**config.mk**
```make
export PLATFORM = asap7
export DESIGN_NAME = serial_comparator
export DESIGN_NICKNAME = d
export VERILOG_FILES = /design/src/rtl/comparator_pkg.sv /design/src/rtl/digit_compare.sv /design/src/rtl/serial_comparator.sv
export SDC_FILE = /design/constraint.sdc
export NUM_CORES = 1
export LEC_CHECK = 0
export BUFFER_PORTS_ARGS = -buffer_cell BUFx2_ASAP7_75t_R
export CORE_MARGIN = 1
export CORE_UTILIZATION = 40
export CORNER = BC
export CTS_CLUSTER_DIAMETER = 25
export DETAILED_ROUTE_END_ITERATION = 6
export SKIP_CTS_REPAIR_TIMING = 1
export SYNTH_ARGS = -nofsm -noshare
export SYNTH_HDL_FRONTEND = slang
export SYNTH_HIERARCHICAL = 1
export SYNTH_MINIMUM_KEEP_SIZE = 0
export SYNTH_SLANG_ARGS = --single-unit
```
**constraint.sdc**
```tcl
# times in ps, capacitances in fF
create_clock -name clk -period 220 [get_ports clk]
set_input_delay 22 -clock clk [delete_from_list [all_inputs] [get_ports clk]]
set_output_delay 22 -clock clk [all_outputs]
set_load 3 [all_outputs]
```
**src/rtl/comparator_pkg.sv**
```systemverilog
// Shared types and result encodings for the serial magnitude comparator.
// The result is carried as a one-hot {l, g, e} triple.
package comparator_pkg;

  typedef enum logic [1:0] {
    IDLE = 2'd0,
    CMP  = 2'd1,
    DONE = 2'd2
  } state_t;

  localparam logic [2:0] LT = 3'b100;
  localparam logic [2:0] GT = 3'b010;
  localparam logic [2:0] EQ = 3'b001;

  // Map the two decision flags onto the one-hot {l, g, e} encoding
  function automatic logic [2:0] encode_result(input logic lt, input logic gt);
    if (lt)      return LT;
    else if (gt) return GT;
    else         return EQ;
  endfunction

endpackage

```
**src/rtl/digit_compare.sv**
```systemverilog
// Combinational unsigned compare of one W-bit digit slice.
module digit_compare #(
  parameter int W = 2
) (
  input  logic [W-1:0] x,
  input  logic [W-1:0] y,
  output logic         lt,
  output logic         gt
);

  assign lt = (x < y);
  assign gt = (x > y);

endmodule

```
**src/rtl/serial_comparator.sv**
```systemverilog
// Serial magnitude comparator: walks two operands MSB-first, DIGIT bits per
// cycle, and reports a registered one-hot less/greater/equal result.
// Optional feature macro SERIAL_COMPARATOR_EARLY_EXIT_EN: finish on the first
// differing digit instead of always scanning every digit.
module serial_comparator
  import comparator_pkg::*;
#(
  parameter int WIDTH  = 8,
  parameter int DIGIT  = 2,
  parameter int SIGNED = 0
) (
  input  logic             clk,
  input  logic             rst_n,
  input  logic             start,
  input  logic [WIDTH-1:0] a,
  input  logic [WIDTH-1:0] b,
  output logic             busy,
  output logic             done,
  output logic             l,
  output logic             g,
  output logic             e
);

  localparam int N  = WIDTH / DIGIT;
  localparam int CW = $clog2(N + 1);

  // Flipping the sign bit turns a two's-complement compare into an unsigned one
  localparam logic [WIDTH-1:0] ONE      = 1;
  localparam logic [WIDTH-1:0] MSB_FLIP = (SIGNED != 0) ? (ONE << (WIDTH - 1)) : '0;

  if (WIDTH < 2 || (WIDTH % DIGIT) != 0) begin : g_bad_params
    $error("serial_comparator: WIDTH must be >= 2 and a multiple of DIGIT");
  end

  state_t           state;
  state_t           state_next;
  logic [WIDTH-1:0] sa;
  logic [WIDTH-1:0] sb;
  logic [CW-1:0]    cnt;
  logic             lt_flag;
  logic             gt_flag;
  logic [2:0]       res;
  logic             d_lt;
  logic             d_gt;
  logic             decided;
  logic             lt_next;
  logic             gt_next;
  logic             last_digit;
  logic             finish;

  digit_compare #(.W(DIGIT)) u_digit (
    .x  (sa[WIDTH-1 -: DIGIT]),
    .y  (sb[WIDTH-1 -: DIGIT]),
    .lt (d_lt),
    .gt (d_gt)
  );

  // Once either flag is set, later digits can no longer change the decision
  assign decided    = lt_flag | gt_flag;
  assign lt_next    = lt_flag | (~decided & d_lt);
  assign gt_next    = gt_flag | (~decided & d_gt);
  assign last_digit = (cnt == CW'(N - 1));

`ifdef SERIAL_COMPARATOR_EARLY_EXIT_EN
  assign finish = last_digit | (~decided & (d_lt | d_gt));
`else
  assign finish = last_digit;
`endif

  // State register
  always_ff @(posedge clk or negedge rst_n) begin
    if (!rst_n) state <= IDLE;
    else        state <= state_next;
  end

  // Next-state logic
  always_comb begin
    state_next = state;
    case (state)
      IDLE:    if (start) state_next = CMP;
      CMP:     if (finish) state_next = DONE;
      DONE:    state_next = IDLE;
      default: state_next = IDLE;
    endcase
  end

  // Operand shifting, digit counting, decision tracking and result capture
  always_ff @(posedge clk or negedge rst_n) begin
    if (!rst_n) begin
      sa      <= '0;
      sb      <= '0;
      cnt     <= '0;
      lt_flag <= 1'b0;
      gt_flag <= 1'b0;
      res     <= '0;
    end else begin
      case (state)
        IDLE: begin
          if (start) begin
            sa      <= a ^ MSB_FLIP;
            sb      <= b ^ MSB_FLIP;
            cnt     <= '0;
            lt_flag <= 1'b0;
            gt_flag <= 1'b0;
          end
        end
        CMP: begin
          sa      <= sa << DIGIT;
          sb      <= sb << DIGIT;
          cnt     <= cnt + CW'(1);
          lt_flag <= lt_next;
          gt_flag <= gt_next;
          if (finish) res <= encode_result(lt_next, gt_next);
        end
        default: ;
      endcase
    end
  end

  // Status outputs decoded from the registered state
  always_comb begin
    busy = (state != IDLE);
    done = (state == DONE);
  end

  assign l = res[2];
  assign g = res[1];
  assign e = res[0];

endmodule

```
==> impl_metrics.csv, run 1 <==
group,metric,value,unit
outcome,run_status,"complete, no violations",
global_routing,wire_length_of_the_first_global_routing_pass,630,um
power,seqPwrFrac,37.2,%
floorplan,starting_density,41.2,%
placement,globalplace.congestion,0.493,
synth,netlist-cell-type-count,26,
drt,dr.first_iter.drc_count,24,
timing,fin_skew,5.03,ps
timing,report.final.setup_viol,0,
synth,netlist_instances,151,
timing,final.min_clock_period,205,ps
timing,hold_viol,0,
power,netSwitchingPower,390,uW
synth,synth.avg_cell_area,0.137,um2
floorplan,fp.dieH,9.18,um
layout,finish.net_count,222,
power,comb_power_share,54.7,%
critical_path,cp_data_required_time,198,ps
placement,detailed_place_hpwl,277,um
critical_path,worstSetupPathType,"flop to output pin",
critical_path,worstPathArrival,183,ps
cts,cts_made_buffers,3,
layout,layout-drive-gt1-share,31.2,%
layout,filler_cell_count,290,
critical_path,critical_path.endpoint_type,"output pin",
power,internal_power,575,uW
layout,antenna_diode_count,0,
cts,clock_latency,39,ps
global_routing,number_of_global_route_vias_before_repair,1448,
synth,ys_warnings,33,
timing,unrepaired_setup_endpoints_after_global_routing,"no",
floorplan,die-area,84.3,um2
power,netSwitchingFraction,40.4,%
critical_path,worstSetupStartpointType,"flop",
drt,detail_route.wirelength,376,um
floorplan,design.portCount,24,
timing,post-route-period-util,93.0,%
synth,synth-seq-cells,26,
power,irDropWorstVdd,6440,uV
drt,ant_nets,0,
synth,synth-simple-area-share,14.9,%
synth,post_synth_xor_area_fraction,0,%
cts,tritoncts,"built",
job,maxCapViolCount,0,
floorplan,coreArea,50.0,um2
floorplan,rows,26,
timing,timing.fmax,4890,MHz
synth,synthAdderAreaFrac,1.27,%
cts,worst_setup_hold_path_clk_slew,36,ps
timing,setup_total_negative_slack,0,ps
cts,clock-root-buffer,"BUFx2",
power,p_per_area,38700,nW/um2
timing,worst_slew_margin_rel,73.0,%
drt,vias_per_cell,5.78,
layout,post-route-util,49.9,%
hold_path,hold_path_class,"input port to asynchronous set/reset pin",
synth,netlist_area_pre_place,20.6,um2
drt,drt_pre_antenna_iters,2,
global_routing,grt-ovfl-total,0,
global_routing,grt_max_degree,27,
cts,cts_max_path_buffers,2,
placement,io_buffers,23,
floorplan,die_w,9.18,um
layout,area.growth.synth_to_final,21.0,%
global_routing,grt_util_all_layers,5.66,%
drt,post-route-drc-count,0,
critical_path,worst-path-max-fanout,10,
drt,dr_total_vias,1467,
power,p_leak,10.8,nW
power,pwr-share-clk,8.1,%
synth,dominant_combinational_cell_family_by_area_after_synthesis,"compound AO/OA/AOI/OAI gates",
timing,maxSlewViolCount,0,
cts,max_h_tree_level,1,
synth,synth_compound_gate_area_share,24.0,%
cts,clock_sink_count,26,
timing,timing_worst_slew_pin_value,86.3,ps
drt,routed_wire_length_per_instance,1.48,um
synth,synth-seq-area-share,47.8,%
-- cells by family (layout without fill, tap and decap cells) --
group                    after synthesis  after routing
AO/OA/AOI/OAI                         45             45
adder cells (fa/ha/maj)                2              2
buffers and inverters                 43             69
flip-flops                            26             26
other                                  1             26
AND/OR/NAND/NOR                       34             34
-- layout by cell type (no fill, tap or decap) --
cell,count
OR3x1,12
INVx2,3
MAJx2,2
AO21x1,9
AO32x1,2
OAI21x1,1
INVx1,31
AO22x1,3
DFFASRHQNx1,26
OA211x2,12
OR2x2,2
BUFx3,4
AND2x4,1
NOR2x1,7
AOI21x1,12
NAND2x1,1
OA21x2,6
BUFx2,29
AND2x2,2
OR4x1,1
INVx5,1
INVx3,1
AND3x1,7
TIEHIx1,26
OR5x1,1
-- metal layers --
metal | GRT usage [%] | vias to the layer above | routed length (um)
M1 | - | 574 | -
M2 | 12.3 | 811 | 142
M6 | 0 | 0 | 0
M5 | 1.95 | 0 | 15
M7 | 0 | - | 0
M3 | 11.5 | 66 | 192
M4 | 1.72 | 16 | 26
-- worst paths after layout --
path | from | to | slack [ps] | cells past startpoint
min | rst_n | sb[1] | 2 | 2
min in group clk | a[1] | sa[1] | 4 | 3
max in group asynchronous | rst_n | sb[2] | 197 | 2
max | state[0] | done | 15 | 3
max reg2reg | state[0] | sa[1] | 38 | 4
min reg2reg | sa[3] | sa[3] | 40 | 1
-- worst max-delay path: stages, from the launching register on --
cell and delay [ps]:
DFFASRHQNx1 75, BUFx3 32, AND2x2 17, BUFx2 16
-- power groups by stage --
stage	clock network [mW]	logic, mW	registers (mW)
floorplan	0	0.494	0.347
global placement	0	0.520	0.363
detailed placement	0	0.529	0.365
CTS	0.0801	0.530	0.360
global route	0.0837	0.554	0.365
finish	0.0784	0.528	0.359
-- synthesized netlist by cell type --
master,instances,area (um2)
OA21x2,6,0.612
MAJx2,2,0.262
BUFx4f,1,0.117
AO32x1,2,0.233
TIEHIx1,1,0.0437
AOI21x1,12,1.40
OA211x2,12,1.40
INVx1,31,1.36
OAI21x1,1,0.117
OR2x2,2,0.175
AND3x1,7,0.612
BUFx3,3,0.262
AND2x2,2,0.175
AO21x1,9,0.787
OR3x1,12,1.05
AND2x4,1,0.146
BUFx2,2,0.146
INVx2,3,0.175
DFFASRHQNx1,26,9.86
INVx5,1,0.102
OR5x1,1,0.117
OR4x1,1,0.102
NAND2x1,1,0.0875
BUFx6f,2,0.292
NOR2x1,7,0.612
AO22x1,3,0.394
-- flip-flops by register name, indices dropped and copies added (netlist names) --
register and count:
gt_flag 1, sa 8, state 2, lt_flag 1, cnt 3, res 3
sb 8
-- through the flow --
stage                     instances  total power [mW]  cell area, um2  hold WS (ps)  setup slack (ps)
after floorplan                 176             0.841            21.7          5.10              63.3
after global placement          247             0.884            24.5          35.9              49.2
after detailed placement        247             0.894            24.5          36.1              47.4
after CTS                       251             0.970            24.7         -8.14              16.0
after global routing            254              1.00            25.0          3.21              9.18
final                           254             0.965            25.0          1.94              15.4
-- layout make-up --
cell class / count / area, um2 / area share (%)
multi-input cells: 81 / 8.28 / 33.2
repair buffers: 30 / 2.25 / 9.00
flip-flops and latches: 26 / 9.86 / 39.5
tie cells: 26 / 1.14 / 4.56
clock inverters: 1 / 0.0729 / 0.292
clock buffers: 3 / 0.219 / 0.876
inverters: 35 / 1.63 / 6.54
well taps: 52 / 1.52 / 6.07
Power figures use the tool's default switching activity.
==> run 2, diff against run 1 <==
--- a/config.mk
+++ b/config.mk
@@ -11,6 +11,7 @@
 export CORNER = BC
 export CTS_CLUSTER_DIAMETER = 25
 export DETAILED_ROUTE_END_ITERATION = 6
+export PLACE_DENSITY = 0.58
 export SKIP_CTS_REPAIR_TIMING = 1
 export SYNTH_ARGS = -nofsm -noshare
 export SYNTH_HDL_FRONTEND = slang
==> impl_metrics.csv, run 2 (synthesis gave the netlist of run 1 again) <==
group,metric,value,unit
cts,tritoncts,"built",
global_routing,grt_use_m3,12.2,%
global_routing,wire_length_of_the_first_global_routing_pass,654,um
placement,io_buffers,23,
critical_path,critical_path.slowest_cell,"DFFASRHQNx1",
outcome,run_status,"complete, no violations",
floorplan,die-area,84.3,um2
power,irDropWorstVdd,4750,uV
timing,fin_skew,3.66,ps
global_routing,number_of_global_route_vias_before_repair,1471,
global_routing,grt_util_m4,1.53,%
drt,dr.first_iter.drc_count,42,
drt,detail_route.wirelength,384,um
layout,filler_cell_count,284,
floorplan,starting_density,41.2,%
layout,area.growth.synth_to_final,20.2,%
floorplan,fp.dieH,9.18,um
power,p_leak,10.6,nW
hold_path,hold_path_class,"input port to flop",
floorplan,coreArea,50.0,um2
layout,multiInputGateArea,8.28,um2
layout,ff_latch_area,9.86,um2
layout,post-route-util,49.6,%
drt,dr_total_vias,1465,
timing,unrepaired_setup_endpoints_after_global_routing,"no",
placement,detailed_place_hpwl,270,um
layout,layout-drive-gt1-share,30.5,%
critical_path,worst-path-max-fanout,17,
power,p_per_area,38500,nW/um2
floorplan,die_w,9.18,um
layout,commonest_non_fill_non_tap_cell_in_the_layout,"INVx1",
global_routing,grt.busiest_layer,"M2",
cts,worst_setup_hold_path_clk_slew,30,ps
drt,drt_pre_antenna_iters,2,
drt,vias_per_cell,5.81,
floorplan,rows,26,
drt,post-route-drc-count,0,
timing,final.min_clock_period,188,ps
placement,globalplace.congestion,0.534,
timing,maxSlewViolCount,0,
global_routing,grt_use_m2,12.9,%
critical_path,worstPathArrival,166,ps
layout,finish.net_count,221,
cts,cts_made_buffers,3,
global_routing,grt_util_all_layers,6.02,%
timing,timing_worst_slew_pin_value,85.8,ps
cts,max_h_tree_level,1,
placement,preCtsSetupSlack,59.5,ps
global_routing,grt_max_degree,27,
timing,hold_viol,0,
critical_path,cp_data_required_time,198,ps
layout,top_regs,"sa x8, sb x8",
timing,post-route-period-util,85.5,%
global_routing,grt-ovfl-total,0,
timing,layout_setup_ws,32.0,ps
critical_path,worstSetupPathType,"flop to output pin",
critical_path,path_cells,"BUFx3 > AND2x2 > BUFx2",
layout,antenna_diode_count,0,
cts,clock_sink_count,26,
timing,setup_total_negative_slack,0,ps
cts,clock_latency,37,ps
timing,report.final.setup_viol,0,
timing,worst_slew_margin_rel,73.2,%
drt,routed_wire_length_per_instance,1.52,um
cts,clock-root-buffer,"BUFx2",
job,maxCapViolCount,0,
cts,cts_max_path_buffers,2,
critical_path,critPathMaxStageDelay,59,ps
layout,mostFrequentLayoutCells,"INVx1, BUFx2, DFFASRHQNx1, TIEHIx1",
critical_path,critical_path.endpoint_type,"output pin",
floorplan,design.portCount,24,
power,finalPower,955,uW
drt,ant_nets,0,
timing,timing.fmax,5320,MHz
critical_path,worstSetupStartpointType,"flop",
## run 2: cell count changes in the layout (fill, tap and decap cells not counted), sizes merged
| cell | change |
|---|---|
| INV | -1 |
| BUF | -1 |
## run 2: per-layer routing
layer,routed length (um),up-vias
M1,-,571
M2,154,814
M3,192,62
M4,20,18
M5,17,0
M6,0,0
M7,0,-
## run 2: worst max-delay path, delay by kind of cell (launching register included)
kind / cells / cell delay (ps)
flops: 1 / 59
buf+inv: 2 / 48
simple gates: 1 / 20
## run 2: area by class of cell
class                           instances  area share (%)
Sequential cell                        26            39.7
Inverter                               35            6.58
Tap cell                               52            6.11
Clock buffer                            3           0.882
Timing Repair Buffer                   29            8.70
Multi-Input combinational cell         81            33.4
Tie cell                               26            4.59
## run 2: final timing paths
check                           slack (ps)     end  cells after the start      from
worst max-delay path                    32    done                      3  state[0]
worst min-delay path                     5   sa[1]                      3      a[1]
worst max register to register          55  res[1]                      8     sa[6]
worst min register to register          40   sb[4]                      1     sb[4]
max in group asynchronous              196   sb[4]                      2     rst_n
min in group asynchronous                5   sa[3]                      2     rst_n
## run 2: where the power goes
group / internal (mW) / switching (mW) / leakage, nW
clock: 0.0188 / 0.0532 / 0.130
combinational: 0.262 / 0.268 / 7.56
sequential: 0.287 / 0.0654 / 2.95
total: 0.568 / 0.387 / 10.6
## run 2: per-stage QoR
stage	cells	hold WS, ps	area, um2
floorplan	176	5.10	21.7
global placement	246	35.9	24.4
detailed placement	246	35.8	24.4
CTS	249	-7.46	24.6
global route	252	2.65	24.8
finish	252	5.11	24.8
==> run 3, diff against run 2 <==
--- a/config.mk
+++ b/config.mk
@@ -15,6 +15,4 @@
 export SKIP_CTS_REPAIR_TIMING = 1
 export SYNTH_ARGS = -nofsm -noshare
 export SYNTH_HDL_FRONTEND = slang
-export SYNTH_HIERARCHICAL = 1
-export SYNTH_MINIMUM_KEEP_SIZE = 0
 export SYNTH_SLANG_ARGS = --single-unit
==> impl_metrics.csv, run 3 <==
group,metric,value,unit
drt,vias_per_cell,6.04,
drt,post-route-drc-count,0,
drt,routed_wire_length_per_instance,1.61,um
critical_path,worstSetupStartpointType,"flop",
synth,netlist_instances,147,
floorplan,coreArea,50.4,um2
global_routing,grt-ovfl-total,0,
drt,drt_pre_antenna_iters,3,
synth,synth.most_common_cell,"DFFASRHQNx1",
power,p_per_area,38200,nW/um2
timing,fin_skew,3.75,ps
synth,netlist_area_pre_place,20.8,um2
synth,ys_warnings,1,
hold_path,hold_path_class,"input port to asynchronous set/reset pin",
critical_path,cp_num_buf_inv,1,
timing,unrepaired_setup_endpoints_after_global_routing,"no",
power,irDropWorstVdd,5540,uV
critical_path,critical_path.reg2reg.startpoint,"state[0]",
critical_path,timing.critical_path.depth,4,
critical_path,critical_path.endpoint_type,"flop",
timing,timing_worst_slew_pin_value,106,ps
layout,ff_latch_area,9.86,um2
synth,library_cell_occupying_the_most_area_in_the_post_synthesis_netlist,"DFFASRHQNx1",
critical_path,r2r-end,"sb[5]",
placement,detailed_place_hpwl,296,um
timing,timing.fmax,5390,MHz
timing,final.min_clock_period,186,ps
drt,detail_route.wirelength,401,um
critical_path,crit_path_start,"state[0]",
timing,post-route-period-util,84.4,%
layout,antenna_diode_count,0,
placement,placed_cell_area,24.8,um2
layout,mostFrequentLayoutCells,"BUFx2, DFFASRHQNx1, TIEHIx1, INVx1",
global_routing,grt_max_degree,27,
floorplan,rows,26,
global_routing,number_of_global_route_vias_before_repair,1368,
layout,instances_no_fill,249,
timing,report.final.setup_viol,0,
layout,top_regs,"sa x8, sb x8",
synth,netlist-cell-type-count,27,
critical_path,path_cells,"INVx1 > OA21x2 > OA211x2 > AOI21x1",
synth,synth.cells.most_frequent,"DFFASRHQNx1, INVx1, AND3x1, AO21x1, AO22x1",
timing,worst_slew_margin_rel,66.8,%
critical_path,critPathMaxStageDelay,75,ps
layout,area.growth.synth_to_final,21.4,%
synth,synth-seq-cells,26,
critical_path,worst_r2r_path_depth,4,
critical_path,worstSetupPathType,"flop to flop",
power,p_leak,10.6,nW
timing,hold-worst-slack,3.18,ps
cts,clock-root-buffer,"BUFx2",
global_routing,wire_length_of_the_first_global_routing_pass,653,um
floorplan,die-area,85.0,um2
drt,ant_nets,0,
synth,synth_async_sr_flop_share,100,%
layout,stdcell_area,25.3,um2
critical_path,crit_end,"sb[5]",
floorplan,die_w,9.22,um
layout,multiInputGateArea,9.19,um2
synth,synth-seq-area-share,47.3,%
floorplan,starting_density,41.3,%
cts,clock_sink_count,26,
cts,cts_max_path_buffers,2,
placement,io_buffers,23,
synth,synth.avg_cell_area,0.142,um2
critical_path,critical_path.slowest_cell,"DFFASRHQNx1",
layout,post-route-util,50.2,%
critical_path,worstPathArrival,209,ps
cts,tritoncts,"built",
outcome,run_status,"complete, no violations",
cts,max_h_tree_level,1,
critical_path,worst-path-max-fanout,14,
drt,dr_total_vias,1505,
layout,finish.net_count,217,
critical_path,worst_path_dominant_cell_family,"flip-flops",
cts,clock_latency,38,ps
cts,worst_setup_hold_path_clk_slew,33,ps
timing,maxSlewViolCount,0,
critical_path,regToRegSetupSlack,34,ps
job,maxCapViolCount,0,
timing,hold_viol,0,
drt,dr.first_iter.drc_count,38,
floorplan,design.portCount,24,
synth,synth_top_flop_cell,"DFFASRHQNx1",
layout,commonest_non_fill_non_tap_cell_in_the_layout,"BUFx2",
synth,yosys.area.top_type_share,47.3,%
critical_path,cp_data_required_time,244,ps
cts,cts_made_buffers,3,
synth,synth.area.top_cells,"DFFASRHQNx1, AO22x1, INVx1",
placement,cell_count_after_placement,244,
layout,filler_cell_count,294,
floorplan,fp.dieH,9.22,um
timing,setup_total_negative_slack,0,ps
global_routing,grt_util_all_layers,5.98,%
layout,layout-drive-gt1-share,29.9,%
placement,globalplace.congestion,0.511,
-- run 3: kinds of logic after synthesis --
| kind of cell | count (synthesis) | synth area share, % |
|---|---|---|
| other cells | 1 | 0.210 |
| compound gates | 48 | 26.5 |
| simple gates | 37 | 16.1 |
| flops | 26 | 47.3 |
| xor+xnor | 2 | 1.54 |
| buf+inv | 33 | 8.40 |
-- run 3: how the worst min path moves through the flow --
stage          startpoint     end  cells after the start
4_1_cts             rst_n  res[1]                      1
6_report            rst_n   sa[7]                      2
2_1_floorplan       rst_n  cnt[0]                      0
5_1_grt              b[1]   sb[1]                      3
3_5_place_dp        rst_n   sa[7]                      1
3_3_place_gp        rst_n   sb[6]                      1
-- run 3: worst register-to-register path, stage delays in order (launching register included) --
cell and delay (ps):
DFFASRHQNx1 75, INVx1 27, OA21x2 28, OA211x2 32, AOI21x1 10
-- run 3: stage by stage --
stage	total power [mW]	setup WS (ps)
finish	0.965	34.4
global route	0.999	26.5
CTS	0.968	33.7
detailed placement	0.877	40.2
global placement	0.870	44.7
floorplan	0.815	71.1
-- run 3: cell type report --
cell class,count,area share (%)
Timing Repair Buffer,26,7.61
Sequential cell,26,39.0
Tap cell,52,5.99
Inverter,28,5.07
Tie cell,26,4.50
Clock buffer,4,1.56
Multi-Input combinational cell,87,36.3
-- run 3: power breakdown --
group | leakage, nW | internal [mW] | switching [mW] | total, mW
Clock | 0.283 | 0.0392 | 0.0542 | 0.0934
Combinational | 7.39 | 0.265 | 0.237 | 0.501
Sequential | 2.94 | 0.283 | 0.0876 | 0.370
Total | 10.6 | 0.587 | 0.378 | 0.965
-- run 3: metal layers --
| layer | wire length (um) | global-route usage [%] | vias to the layer above |
|---|---|---|---|
| M7 | 0 | 0 | - |
| M2 | 156 | 13.7 | 838 |
| M1 | - | - | 578 |
| M4 | 28 | 2.04 | 13 |
| M5 | 14 | 2.29 | 0 |
| M6 | 0 | 0 | 0 |
| M3 | 201 | 11.3 | 76 |
